File: config.mk
export PLATFORM = asap7
export DESIGN_NAME = button_conditioner
export DESIGN_NICKNAME = d
export VERILOG_FILES = /design/src/rtl/button_conditioner.sv
export SDC_FILE = /design/constraint.sdc
export NUM_CORES = 1
export LEC_CHECK = 0
export BUFFER_PORTS_ARGS = -buffer_cell BUFx2_ASAP7_75t_R
export CAP_MARGIN = 20
export CORE_MARGIN = 1.2
export CORE_UTILIZATION = 38
export CORNER = TC
export CTS_BUF_LIST = BUFx4_ASAP7_75t_R BUFx8_ASAP7_75t_R
export CTS_CLUSTER_DIAMETER = 30
export CTS_CLUSTER_SIZE = 20
export DETAILED_ROUTE_END_ITERATION = 8
export PLACE_DENSITY = 0.62
export SYNTH_ARGS = -nofsm -noshare
export SYNTH_HDL_FRONTEND = slang
export SYNTH_SLANG_ARGS = --single-unit
File: constraint.sdc
# times in ps, capacitances in fF
create_clock -name clk -period 585 [get_ports clk]
set_input_delay 58.5 -clock clk [delete_from_list [all_inputs] [get_ports clk]]
set_output_delay 58.5 -clock clk [all_outputs]
set_load 3 [all_outputs]
File: src/rtl/button_conditioner.sv
// rtl/button_conditioner.sv - synchronize, debounce and auto-repeat three pushbuttons
module button_conditioner #(
    parameter int DEBOUNCE_CYCLES = 1_000_000,
    parameter int REPEAT_DELAY    = 25_000_000,
    parameter int REPEAT_RATE     = 5_000_000
) (
    input  logic clk,
    input  logic rst_n,
    input  logic key_increase_n,
    input  logic key_decrease_n,
    input  logic key_change_n,
    output logic pressed_increase,
    output logic pressed_decrease,
    output logic pressed_change,
    output logic butt_increase,
    output logic butt_decrease,
    output logic butt_change
);

    localparam int DB_W   = $clog2(DEBOUNCE_CYCLES + 1);
    localparam int RP_MAX = (REPEAT_DELAY > REPEAT_RATE) ? REPEAT_DELAY : REPEAT_RATE;
    localparam int RP_W   = $clog2(RP_MAX + 1);
    localparam logic [DB_W-1:0] DB_LAST    = DB_W'(DEBOUNCE_CYCLES - 1);
    localparam logic [RP_W-1:0] DELAY_LAST = RP_W'(REPEAT_DELAY - 1);
    localparam logic [RP_W-1:0] RATE_LAST  = RP_W'(REPEAT_RATE - 1);

    typedef enum logic [1:0] {
        IDLE,
        WAIT_DELAY,
        REPEAT
    } rpt_state_t;

    // Channel order everywhere: 0 = increase, 1 = decrease, 2 = change.
    logic [2:0]      raw_n;
    logic [2:0]      sync1_n;
    logic [2:0]      sync2_n;
    logic [2:0]      level;
    logic [2:0]      stable;
    logic [2:0]      stable_d;
    logic [2:0]      rise;
    logic [DB_W-1:0] db_cnt [3];
    logic            conflict;

    rpt_state_t      state    [2];
    rpt_state_t      state_nx [2];
    logic [RP_W-1:0] rpt_cnt    [2];
    logic [RP_W-1:0] rpt_cnt_nx [2];
    logic [1:0]      rpt_pulse;

    assign raw_n = {key_change_n, key_decrease_n, key_increase_n};

    always_ff @(posedge clk or negedge rst_n) begin
        if (!rst_n) begin
            sync1_n  <= '1;
            sync2_n  <= '1;
            level    <= '0;
            stable   <= '0;
            stable_d <= '0;
            for (int i = 0; i < 3; i++) begin
                db_cnt[i] <= '0;
            end
        end else begin
            sync1_n  <= raw_n;
            sync2_n  <= sync1_n;
            level    <= ~sync2_n;
            stable_d <= stable;
            // Any cycle agreeing with the stable level restarts the debounce window.
            for (int i = 0; i < 3; i++) begin
                if (level[i] == stable[i]) begin
                    db_cnt[i] <= '0;
                end else if (db_cnt[i] == DB_LAST) begin
                    stable[i] <= ~stable[i];
                    db_cnt[i] <= '0;
                end else begin
                    db_cnt[i] <= db_cnt[i] + 1'b1;
                end
            end
        end
    end

    assign rise     = stable & ~stable_d;
    assign conflict = stable[0] & stable[1];

    always_ff @(posedge clk or negedge rst_n) begin
        if (!rst_n) begin
            for (int i = 0; i < 2; i++) begin
                state[i]   <= IDLE;
                rpt_cnt[i] <= '0;
            end
        end else begin
            for (int i = 0; i < 2; i++) begin
                state[i]   <= state_nx[i];
                rpt_cnt[i] <= rpt_cnt_nx[i];
            end
        end
    end

    always_comb begin
        for (int i = 0; i < 2; i++) begin
            state_nx[i]   = state[i];
            rpt_cnt_nx[i] = rpt_cnt[i] + 1'b1;
            rpt_pulse[i]  = 1'b0;
            if (conflict || !stable[i]) begin
                state_nx[i]   = IDLE;
                rpt_cnt_nx[i] = '0;
            end else begin
                case (state[i])
                    IDLE: begin
                        rpt_cnt_nx[i] = '0;
                        if (rise[i]) begin
                            state_nx[i] = WAIT_DELAY;
                        end
                    end
                    WAIT_DELAY: begin
                        if (rpt_cnt[i] == DELAY_LAST) begin
                            rpt_pulse[i]  = 1'b1;
                            state_nx[i]   = REPEAT;
                            rpt_cnt_nx[i] = '0;
                        end
                    end
                    REPEAT: begin
                        if (rpt_cnt[i] == RATE_LAST) begin
                            rpt_pulse[i]  = 1'b1;
                            rpt_cnt_nx[i] = '0;
                        end
                    end
                    default: begin
                        state_nx[i]   = IDLE;
                        rpt_cnt_nx[i] = '0;
                    end
                endcase
            end
        end
    end

    // A press suppressed by the increase/decrease conflict is dropped, never deferred.
    always_ff @(posedge clk or negedge rst_n) begin
        if (!rst_n) begin
            butt_increase <= 1'b0;
            butt_decrease <= 1'b0;
            butt_change   <= 1'b0;
        end else begin
            butt_increase <= ~conflict & (rise[0] | rpt_pulse[0]);
            butt_decrease <= ~conflict & (rise[1] | rpt_pulse[1]);
            butt_change   <= rise[2];
        end
    end

    assign pressed_increase = stable[0];
    assign pressed_decrease = stable[1];
    assign pressed_change   = stable[2];

endmodule

# Word level (Yosys, flattened, before mapping)

Index checks and enable logic that the tools add are counted.

Flip-flop bits (word level): 132
Output and inout port bits: 6
Word-level logic and storage cells: 98

$add $sub $neg: 5
Equal/unequal tests: 20
Multiplexer cells: 30
Bitwise operators: 15
Reductions and logical operators: 11

Operator list:

| operator                                                                | number |
|---|---|
| 25-bit 2-to-1 mux                                                       | 6 |
| 20-bit 2-to-1 mux                                                       | 6 |
| 25-bit one-hot mux with 2 select lines                                  | 2 |
| 20-bit by 1-bit adder with 20-bit output, second input constant         | 3 |
| 20-bit equality test, second input constant                             | 3 |
| 25-bit by 1-bit adder with 25-bit output, second input constant         | 2 |
| 25-bit by 23-bit equality test with 1-bit output, second input constant | 2 |
| 25-bit equality test, second input constant                             | 2 |
| 2-bit 2-to-1 mux                                                        | 6 |
| 3-bit inequality test, second input constant                            | 4 |
| 2-bit one-hot mux with 3 select lines                                   | 2 |
| 1-bit inverter                                                          | 7 |
| 1-bit 2-to-1 mux                                                        | 6 |
| 3-bit inverter                                                          | 2 |
| 2-bit AND reduction                                                     | 3 |
| 3-bit AND reduction                                                     | 2 |
| 2-bit by 1-bit equality test with 1-bit output, second input constant   | 2 |
| 2-bit equality test, second input constant                              | 2 |
| 2-bit logical NOT                                                       | 2 |
| 2-bit inequality test, second input constant                            | 2 |
| 1-bit one-hot mux with 2 select lines                                   | 2 |
| 1-bit bitwise AND                                                       | 3 |
| 3-bit bitwise AND                                                       | 1 |
| 1-bit equality test                                                     | 3 |
| 3 further kinds                                                         | 6 |

# Depth between registers and ports, before layout

Gate-level depths: netlist of the first run.

Depth in word-level cells: 6
Gate-level depth with buffers: 7
Depth with buffers taken out: 5

# Worst setup path after synthesis of the first run

Ideal clock, no wire load.

Kind: register to register
Start point: reg rpt_cnt[0] in the netlist's numbering
End point: reg rpt_cnt[19] in the netlist's numbering
Arrival: 318.0 ps
Data required time: 566.5 ps
Setup slack: 248.5 ps
Cell stages (with the launch flop): 7
Path through: DFFASRHQNx1 OR5x1 BUFx3 OR4x2 OR5x1 XOR2x2 AND2x4

RTL lines:

| item                            | line | RTL |
|---|---|---|
| start, declared                 | 46   | `logic [RP_W-1:0] rpt_cnt [2];` |
| start signal, assigned by index | 93   | `rpt_cnt[i] <= rpt_cnt_nx[i];` |

==> results of run 1 <==
## power by group through the flow
stage          logic, mW  clock network (mW)  registers (mW)
2_1_floorplan     0.0121                   0           0.159
3_3_place_gp      0.0184                   0           0.159
3_5_place_dp      0.0185                   0           0.159
4_1_cts           0.0192               0.224           0.156
5_1_grt           0.0209               0.233           0.155
6_report          0.0193               0.221           0.155
## Yosys cell counts (2+ instances only)
cell and instances:
AND2x2 28, AND2x4 7, AND3x1 64, AND3x2 13
AND4x1 14, AND5x1 8, AO21x1 2, AO32x1 2
BUFx2 9, BUFx3 4, BUFx6f 3, DFFASRHQNx1 132
INVx1 38, NAND2x1 61, NOR2x1 9, NOR3x1 3
OA211x2 9, OA21x2 7, OA31x2 2, OAI21x1 29
OR2x2 27, OR3x1 48, OR4x1 29, OR5x1 13
XNOR2x2 6, XOR2x2 20
## cell families (layout without fill, tap and decap cells)
| family | after synthesis | in the layout |
|---|---|---|
| buffers and inverters | 54 | 88 |
| other | 1 | 132 |
| DFF | 132 | 132 |
| AOI/OAI and AO/OA | 54 | 54 |
| and+or+nand+nor | 326 | 326 |
| xor gates and xnor gates | 26 | 26 |
## sequential cells by signal, summed over array words and instances (netlist names)
register and flops:
db_cnt 60, rpt_cnt 50, state 4, level 3, stable 3, stable_d 3
sync1_n 3, sync2_n 3, butt_change 1, butt_decrease 1, butt_increase 1
## metal layers
metal	part of all wire, %	global-route usage, %	vias up
M1	-	-	2260
M2	40	12.8	3449
M3	52	11.9	243
M4	5.0	1.41	36
M5	2.1	1.71	0
M6	0	0	0
M7	0	0	-
## final timing paths
check | from | end | cells past startpoint
max in group asynchronous | rst_n | stable[1]$_DFFE_PN0P_ | 2
min in group clk | key_increase_n | sync1_n[0]$_DFF_PN1_ | 3
worst min register to register | sync2_n[1]$_DFF_PN1_ | level[1]$_DFF_PN0_ | 0
worst max register to register | rpt_cnt[0]$_DFF_PN0_ | rpt_cnt[16]$_DFF_PN0_ | 5
worst min-delay path | rst_n | rpt_cnt[16]$_DFF_PN0_ | 1
worst max-delay path | rpt_cnt[0]$_DFF_PN0_ | rpt_cnt[16]$_DFF_PN0_ | 5
## area by class of cell
| type | instances | area share [%] |
|---|---|---|
| inverters | 38 | 1.54 |
| repair buffers | 18 | 1.27 |
| well taps | 114 | 3.09 |
| multi-input cells | 406 | 38.3 |
| tie cells | 132 | 5.36 |
| clock inverters | 13 | 0.934 |
| flip-flops and latches | 132 | 46.5 |
| clock buffers | 19 | 3.02 |
## per-stage QoR
step                      util [%]  instances
final                         44.5        872
after global placement        42.6        834
after global routing          44.5        872
after detailed placement      42.6        834
after CTS                     44.5        872
after floorplan                  -        724
## repair_timing
action                                  CTS  global route
hold endpoints to repair                  3             0
endpoints found under the setup margin    0             0
hold buffers                              6             0
==> run summary, run 1 <==
The run finished with clean final reports. The initial utilization of the core area, before any placement, comes to 39.0%. The cell with the biggest individual delay on the critical path is DFFASRHQNx1. In this run, synthesis produced a sequential element count of roughly 130. Grouping stages by cell kind, the critical path spends the most delay in simple AND/OR/NAND/NOR gates. The pin count of the biggest net entering global routing is between 80 and 90.

Setup repair after global routing left no endpoint under its margin. Wire segments on M4 add up to 74 um in the final route. The wire length of the first global-routing pass came out at roughly 2500 um. The placed standard-cell area is ~100 um2.

Of the cells placed in the final design, the portion with a size suffix greater than 1 is ~23%. The number of sinks driven by the clock tree is ~130. The remaining routing DRC violations is 0.

At the worst endpoint, the required time is 655 ps. Along the worst path, the maximum fanout reaches 25. The synthesized netlist devotes about 6.8% of its cell area to compound gates. The buffers inserted during post-CTS setup optimization came out at 0.

In this run, CTS created clock tree buffers numbering 17. The switching part of the total came out at 30.9%. After Yosys synthesis, XOR and XNOR cells account for 4.42% of the synthesized area. The maximum clock path buffer count is 2. The total power divided by cell area came out at 3670 nW/um2. The remaining antenna violation count came out at 0. The first-pass iteration count of the detailed router is 4. The worst slack at placement came out at between 200 and 250 ps. The kind of path behind the tightest hold check is input port to asynchronous set/reset pin. The synthesized netlist devotes between 30% and 40% of its cell area to simple gates. In the layout the commonest cells are DFFASRHQNx1, TIEHIx1, AND3x1. Port buffering added 10 buffers.

The clock arrives with around 4.8 ps of skew. Detailed placement ended at an HPWL of 1040 um. For this run, asynchronously set or reset flops after synthesis account for 100%. The core region area came out at between 200 and 250 um2.

The repair_antennas step left the layout with diodes totalling 0. For this design the static power due to leakage is 71.5 nW. Of the post-synthesis cell area, the dominant cell type holds 53.0%. The minimum clock period after layout came out at 384 ps.

The detailed router placed 5988 vias in this run. The count of final setup violators came out at 0. The part of the Yosys area used for sequential elements came out at 53.0%. The cell sitting at the root of the clock tree is a BUFx4. The average footprint of a synthesized cell is 0.159 um2. TritonCTS built the clock tree. Combinational logic burns under 10% of the power. The minimum hold slack is 13.4 ps. Ranked by total cell area, the synthesized netlist is headed by DFFASRHQNx1, AND3x1, NAND2x1.

Setup slack on the critical path of the routed design comes to 201 ps. The post-detailed-route via-to-cell ratio came out at 6.87. The depth of the CTS H-tree is 4. The count of final hold-check violations came out at 0. STA classifies the critical path endpoint as a register.

Dividing the detail-routed wire length by the instance count gives 1.71 um. STA classifies the critical path startpoint as a register. The completed layout was analyzed and its total power is between 0.3 and 0.4 mW. The area of the multi-input gates came out at 41.2 um2. The M2 layer wirelength in the final routing is approximately 600 um.

Clock-pin slew was measured on the worst setup and hold paths at between 15 and 20 ps. Pin placement for this block handled 11 I/O pins. The footprint of the flip-flops and latches came out at 50.0 um2. The fraction of the cycle the final worst path needs came out at 65.7%.

The floorplan step defined a die boundary enclosing 330 um2. Global routing finished with a remaining overflow of 0. The clock network is responsible for between 50 and 60% of the overall power. The internal portion of total power is 0.273 mW. IR analysis of the VDD net gives a maximum drop of 1.52 mV.

The post-synthesis cell area is ~94 um2. The endpoint arrival time on the critical path came out at 455 ps. The number of different library cells used by synthesis comes to 32. The number of rows created at floorplan is 57. The buffer and inverter count on the worst path is 0. The total wire length is 1490 um. The kind of critical path is register to register. The die is between 15 and 20 um tall. The number of global-route vias before repair came out at 5601. The filler cell count in the final layout is 1134. The dominant combinational cell family by area after synthesis is simple AND/OR/NAND/NOR gates. The layout-stage area growth over the synthesis result is 14.0%.

The sequential fraction of design power came out at 39.3%. For this block, the initial DRC count from the detailed router was 147. After detailed routing, the M3 layer carries 783 um of wire. The count of yosys warnings during synthesis came out at 1. The relative slew slack is 16.4%.

The final total negative setup slack is 0 ps. Routability-driven placement finished with a final weighted congestion of 0.553. The number of max-slew violations in the final report came out at 0. The biggest area contributor in the post-synthesis netlist is DFFASRHQNx1. In this run the power spent charging and discharging nets is 0.122 mW. Setup slack on the worst reg-to-reg path comes out at between 200 and 250 ps.

The floorplan step set the die width to 18.2 um. The total number of nets in the final design came out at 750. Synthesis produced a netlist whose cell count is 593. The transition time at the pin with the least slew margin is around 270 ps. The highest clock rate is 2600 MHz. For this run, the total global-route usage over all layers was measured as under 10%.

On the worst path, the slowest cell contributes a delay of 78 ps. Gates resized during post-CTS repair numbered 0. With fillers left out, the area of the finished cells amounts to about 110 um2. The critical path goes through OR5x1 -> OR2x2 -> OR4x1 -> AO32x2 -> OA211x2. Of the total synthesized cell area, the portion taken by full adders, half adders and majority gates is 0%. The leading register cell type out of synthesis is DFFASRHQNx1. The insertion delay of the later-clocked pin in the worst-skew pair is 78 ps. The number of maximum-capacitance violations is 0.
Power figures use the tool's default switching activity.
==> inputs of run 2 (changes only) <==
clock period = 370 ps   (was 585 ps; I/O delays follow)
==> run 2 against run 1 <==
  * First-iteration DRC count fell by 16%
  * Non-clock buffer count rose by 23
  * Via count rose by 1.2%
  * Final cell count rose by 2.6%
  * Count of clock-buffer cells in the layout did not move
  * Core utilization rose by 0.80 points
  * Design area rose by 1.8%
  * Flip-flop and latch count did not move
  * Sequential share of layout area fell by 0.82 points
  * Clock skew barely moved
  * Setup slack got worse by 180 ps
  * Fmax rose by 9.9%
==> run summary, run 2 (synthesis results as in run 1) <==
The largest fanout of any net on the critical path came out at 8 (-68%). The first-pass iteration count of the detailed router came out at 3 (-1). The worst clock skew is 4.74 ps (-0.0370 ps).

The count of final setup violators came out at 0 (unchanged). Setup repair after global routing left no endpoint under its margin. The global-route total usage across every layer is 5.96% (+0.27 points). The global-route congestion overflow total was 0 (unchanged). The proportion of power drawn by combinational gates is 5.4% (+0.5 points). The relative slew slack came out at 55.2% (+39 points).

The total power divided by cell area is 5710 nW/um2 (+55%). The weighted congestion at the end of routability-driven global placement is 0.545 (-1.4%). CTS placed an instance of BUFx4 at the clock tree root. The total number of nets in the final design is 773 (+3.1%). The number of flip-flops in the largest register came to 60 (unchanged). The count of inserted antenna diode cells is 0 (unchanged).

The net switching power came out at 0.196 mW (+60%). The total wire length was 1540 um (+3.2%). The insertion delay of the later-clocked pin in the worst-skew pair is 78 ps (about the same). The final total negative setup slack is 0 ps (unchanged). The number of port buffers is 10 (unchanged).

The pin count of the biggest net entering global routing was 47 (-47%). The sum of net half-perimeters after detailed placement came out at 1080 um (+4.3%). The depth of the CTS H-tree is 4 (unchanged).

The number of maximum-capacitance violations came out at 0 (unchanged). The sequential fraction of design power is 39.2% (about the same). The vertical die dimension is 18.2 um (unchanged). TritonCTS built the clock tree. The maximum clock path buffer count is 2 (unchanged). The total clock buffers created by CTS was 17 (unchanged). The fraction of the cycle the final worst path needs was 94.6% (+29 points).

The leakage power figure was 75.1 nW (+5.1%). The largest registers in the layout are db_cnt x60, rpt_cnt x50, state x4. The minimum clock period after layout is 350 ps (-34.6 ps). The DRC marker count from the first detailed-route iteration is 123 (-16%).

The switching part of the total is 31.3% (+0.41 points). The startpoint class of the critical path is a register. The worst vdd rail ir drop came out at 2.35 mV (+54%). In the layout the commonest cells are DFFASRHQNx1, TIEHIx1, AND3x1. The buffers inserted during post-CTS setup optimization is 0 (unchanged). The count of boundary I/O pins came to 11 (unchanged). The routed via count is 6061 (+1.2%). The number of global-route vias before repair is 5744 (+2.6%). The starting density of the core came to 39.0% (unchanged).

The number of rows created at floorplan came out at 57 (unchanged). The internal portion of total power came to 0.430 mW (+57%). The minimum hold slack came out at 10.1 ps (-3.38 ps).

The routed wire length per instance is 1.72 um (+0.50%). The width of the chip was 18.2 um (unchanged). The endpoint arrival time on the critical path came out at 409 ps (-46 ps). The minimum setup slack in the final design is 20.1 ps (-180 ps). The proportion of power drawn by the clock network is 55.4% (-0.4 points). The endpoint class of the critical path is a register.

The number of max-slew violations in the final report was 0 (unchanged). The die outline area is 330 um2 (unchanged). The final core utilization is 45.3% (+0.80 points).

The kind of path behind the tightest hold check is input port to register. The worst slack at placement is 26.7 ps (-182 ps). The required arrival time at the worst endpoint was 429 ps (-226 ps). The count of final hold-check violations came out at 0 (unchanged). The remaining antenna violation count came to 0 (unchanged). The number of sinks driven by the clock tree came out at 132 (unchanged). The setup path with the least slack is of type register to register. The core region area came out at 242 um2 (unchanged). From synthesis to final layout, the design area changed by 16.1%. Counting flops per register, the top entry is db_cnt. The fraction of layout instances using a drive strength above 1 came to 24.8% (+2.3 points). The remaining routing DRC violations is 0 (unchanged). The transition time at the pin with the least slew margin is 143 ps (-124 ps). The post-detailed-route via-to-cell ratio is 6.77 (-1.4%). The run finished with clean final reports.

The highest clock rate came to 2860 MHz (+9.9%). The CTS clock-pin slew for the worst setup and hold paths is 17 ps (about the same). The wire length of the first global-routing pass is 2650 um (+5.1%).
==> run 2: path summary, 6_finish.rpt <==
kind                                  startpoint                     to  slack (ps)  cells past startpoint
hold reg to reg             sync2_n[2]$_DFF_PN1_     level[2]$_DFF_PN0_          41                      0
hold / removal                    key_increase_n   sync1_n[0]$_DFF_PN1_          10                      4
max in group asynchronous                  rst_n  rpt_cnt[18]$_DFF_PN0_         236                      4
setup / recovery           rpt_cnt[27]$_DFF_PN0_  rpt_cnt[43]$_DFF_PN0_          20                      5
min in group asynchronous                  rst_n  rpt_cnt[13]$_DFF_PN0_          14                      3
setup reg to reg           rpt_cnt[27]$_DFF_PN0_  rpt_cnt[43]$_DFF_PN0_          20                      5
==> run 2: repair_timing <==
item / in CTS / in global routing
hold endpoints to repair: 43 / 0
hold buffers: 12 / 0
gates resized for setup: 0 / 0
setup endpoints to repair: 0 / 0
==> run 2: per-stage QoR <==
stage	power, mW	instances	cell area [um2]
final	0.626	895	110
after floorplan	0.271	724	100
after CTS	0.632	895	110
after global routing	0.648	895	110
after global placement	0.282	851	105
after detailed placement	0.283	851	105
==> run 2: critical path, stage by stage (launching register included) <==
cell	delay [ps]
DFFASRHQNx1	70
OR5x1	74
OR3x1	55
OR4x1	66
XOR2x2	44
AND2x2	19
==> run 2: layout make-up <==
class                   count  area, um2
repair buffers             41       3.35
multi-input cells         406       41.2
clock buffers              19       3.18
inverters                  38       1.66
well taps                 114       3.32
fillers                  1150        132
clock inverters            13       1.02
flip-flops and latches    132       50.0
tie cells                 132       5.77
==> run 2: metal layers <==
metal / wire length [um] / GRT usage (%) / share of wire, % / vias to the layer above
M5: 23 / 1.47 / 1.5 / 0
M4: 81 / 1.57 / 5.3 / 29
M3: 809 / 12.4 / 53 / 213
M7: 0 / 0 / 0 / -
M2: 625 / 13.7 / 41 / 3513
M6: 0 / 0 / 0 / 0
M1: - / - / - / 2306
==> run 2: power groups by stage <==
| stage | logic (mW) | clock network (mW) | registers [mW] |
|---|---|---|---|
| 3_5_place_dp | 0.0311 | 0 | 0.252 |
| 2_1_floorplan | 0.0191 | 0 | 0.252 |
| 5_1_grt | 0.0366 | 0.366 | 0.245 |
| 6_report | 0.0337 | 0.347 | 0.245 |
| 4_1_cts | 0.0334 | 0.353 | 0.245 |
| 3_3_place_gp | 0.0309 | 0 | 0.251 |
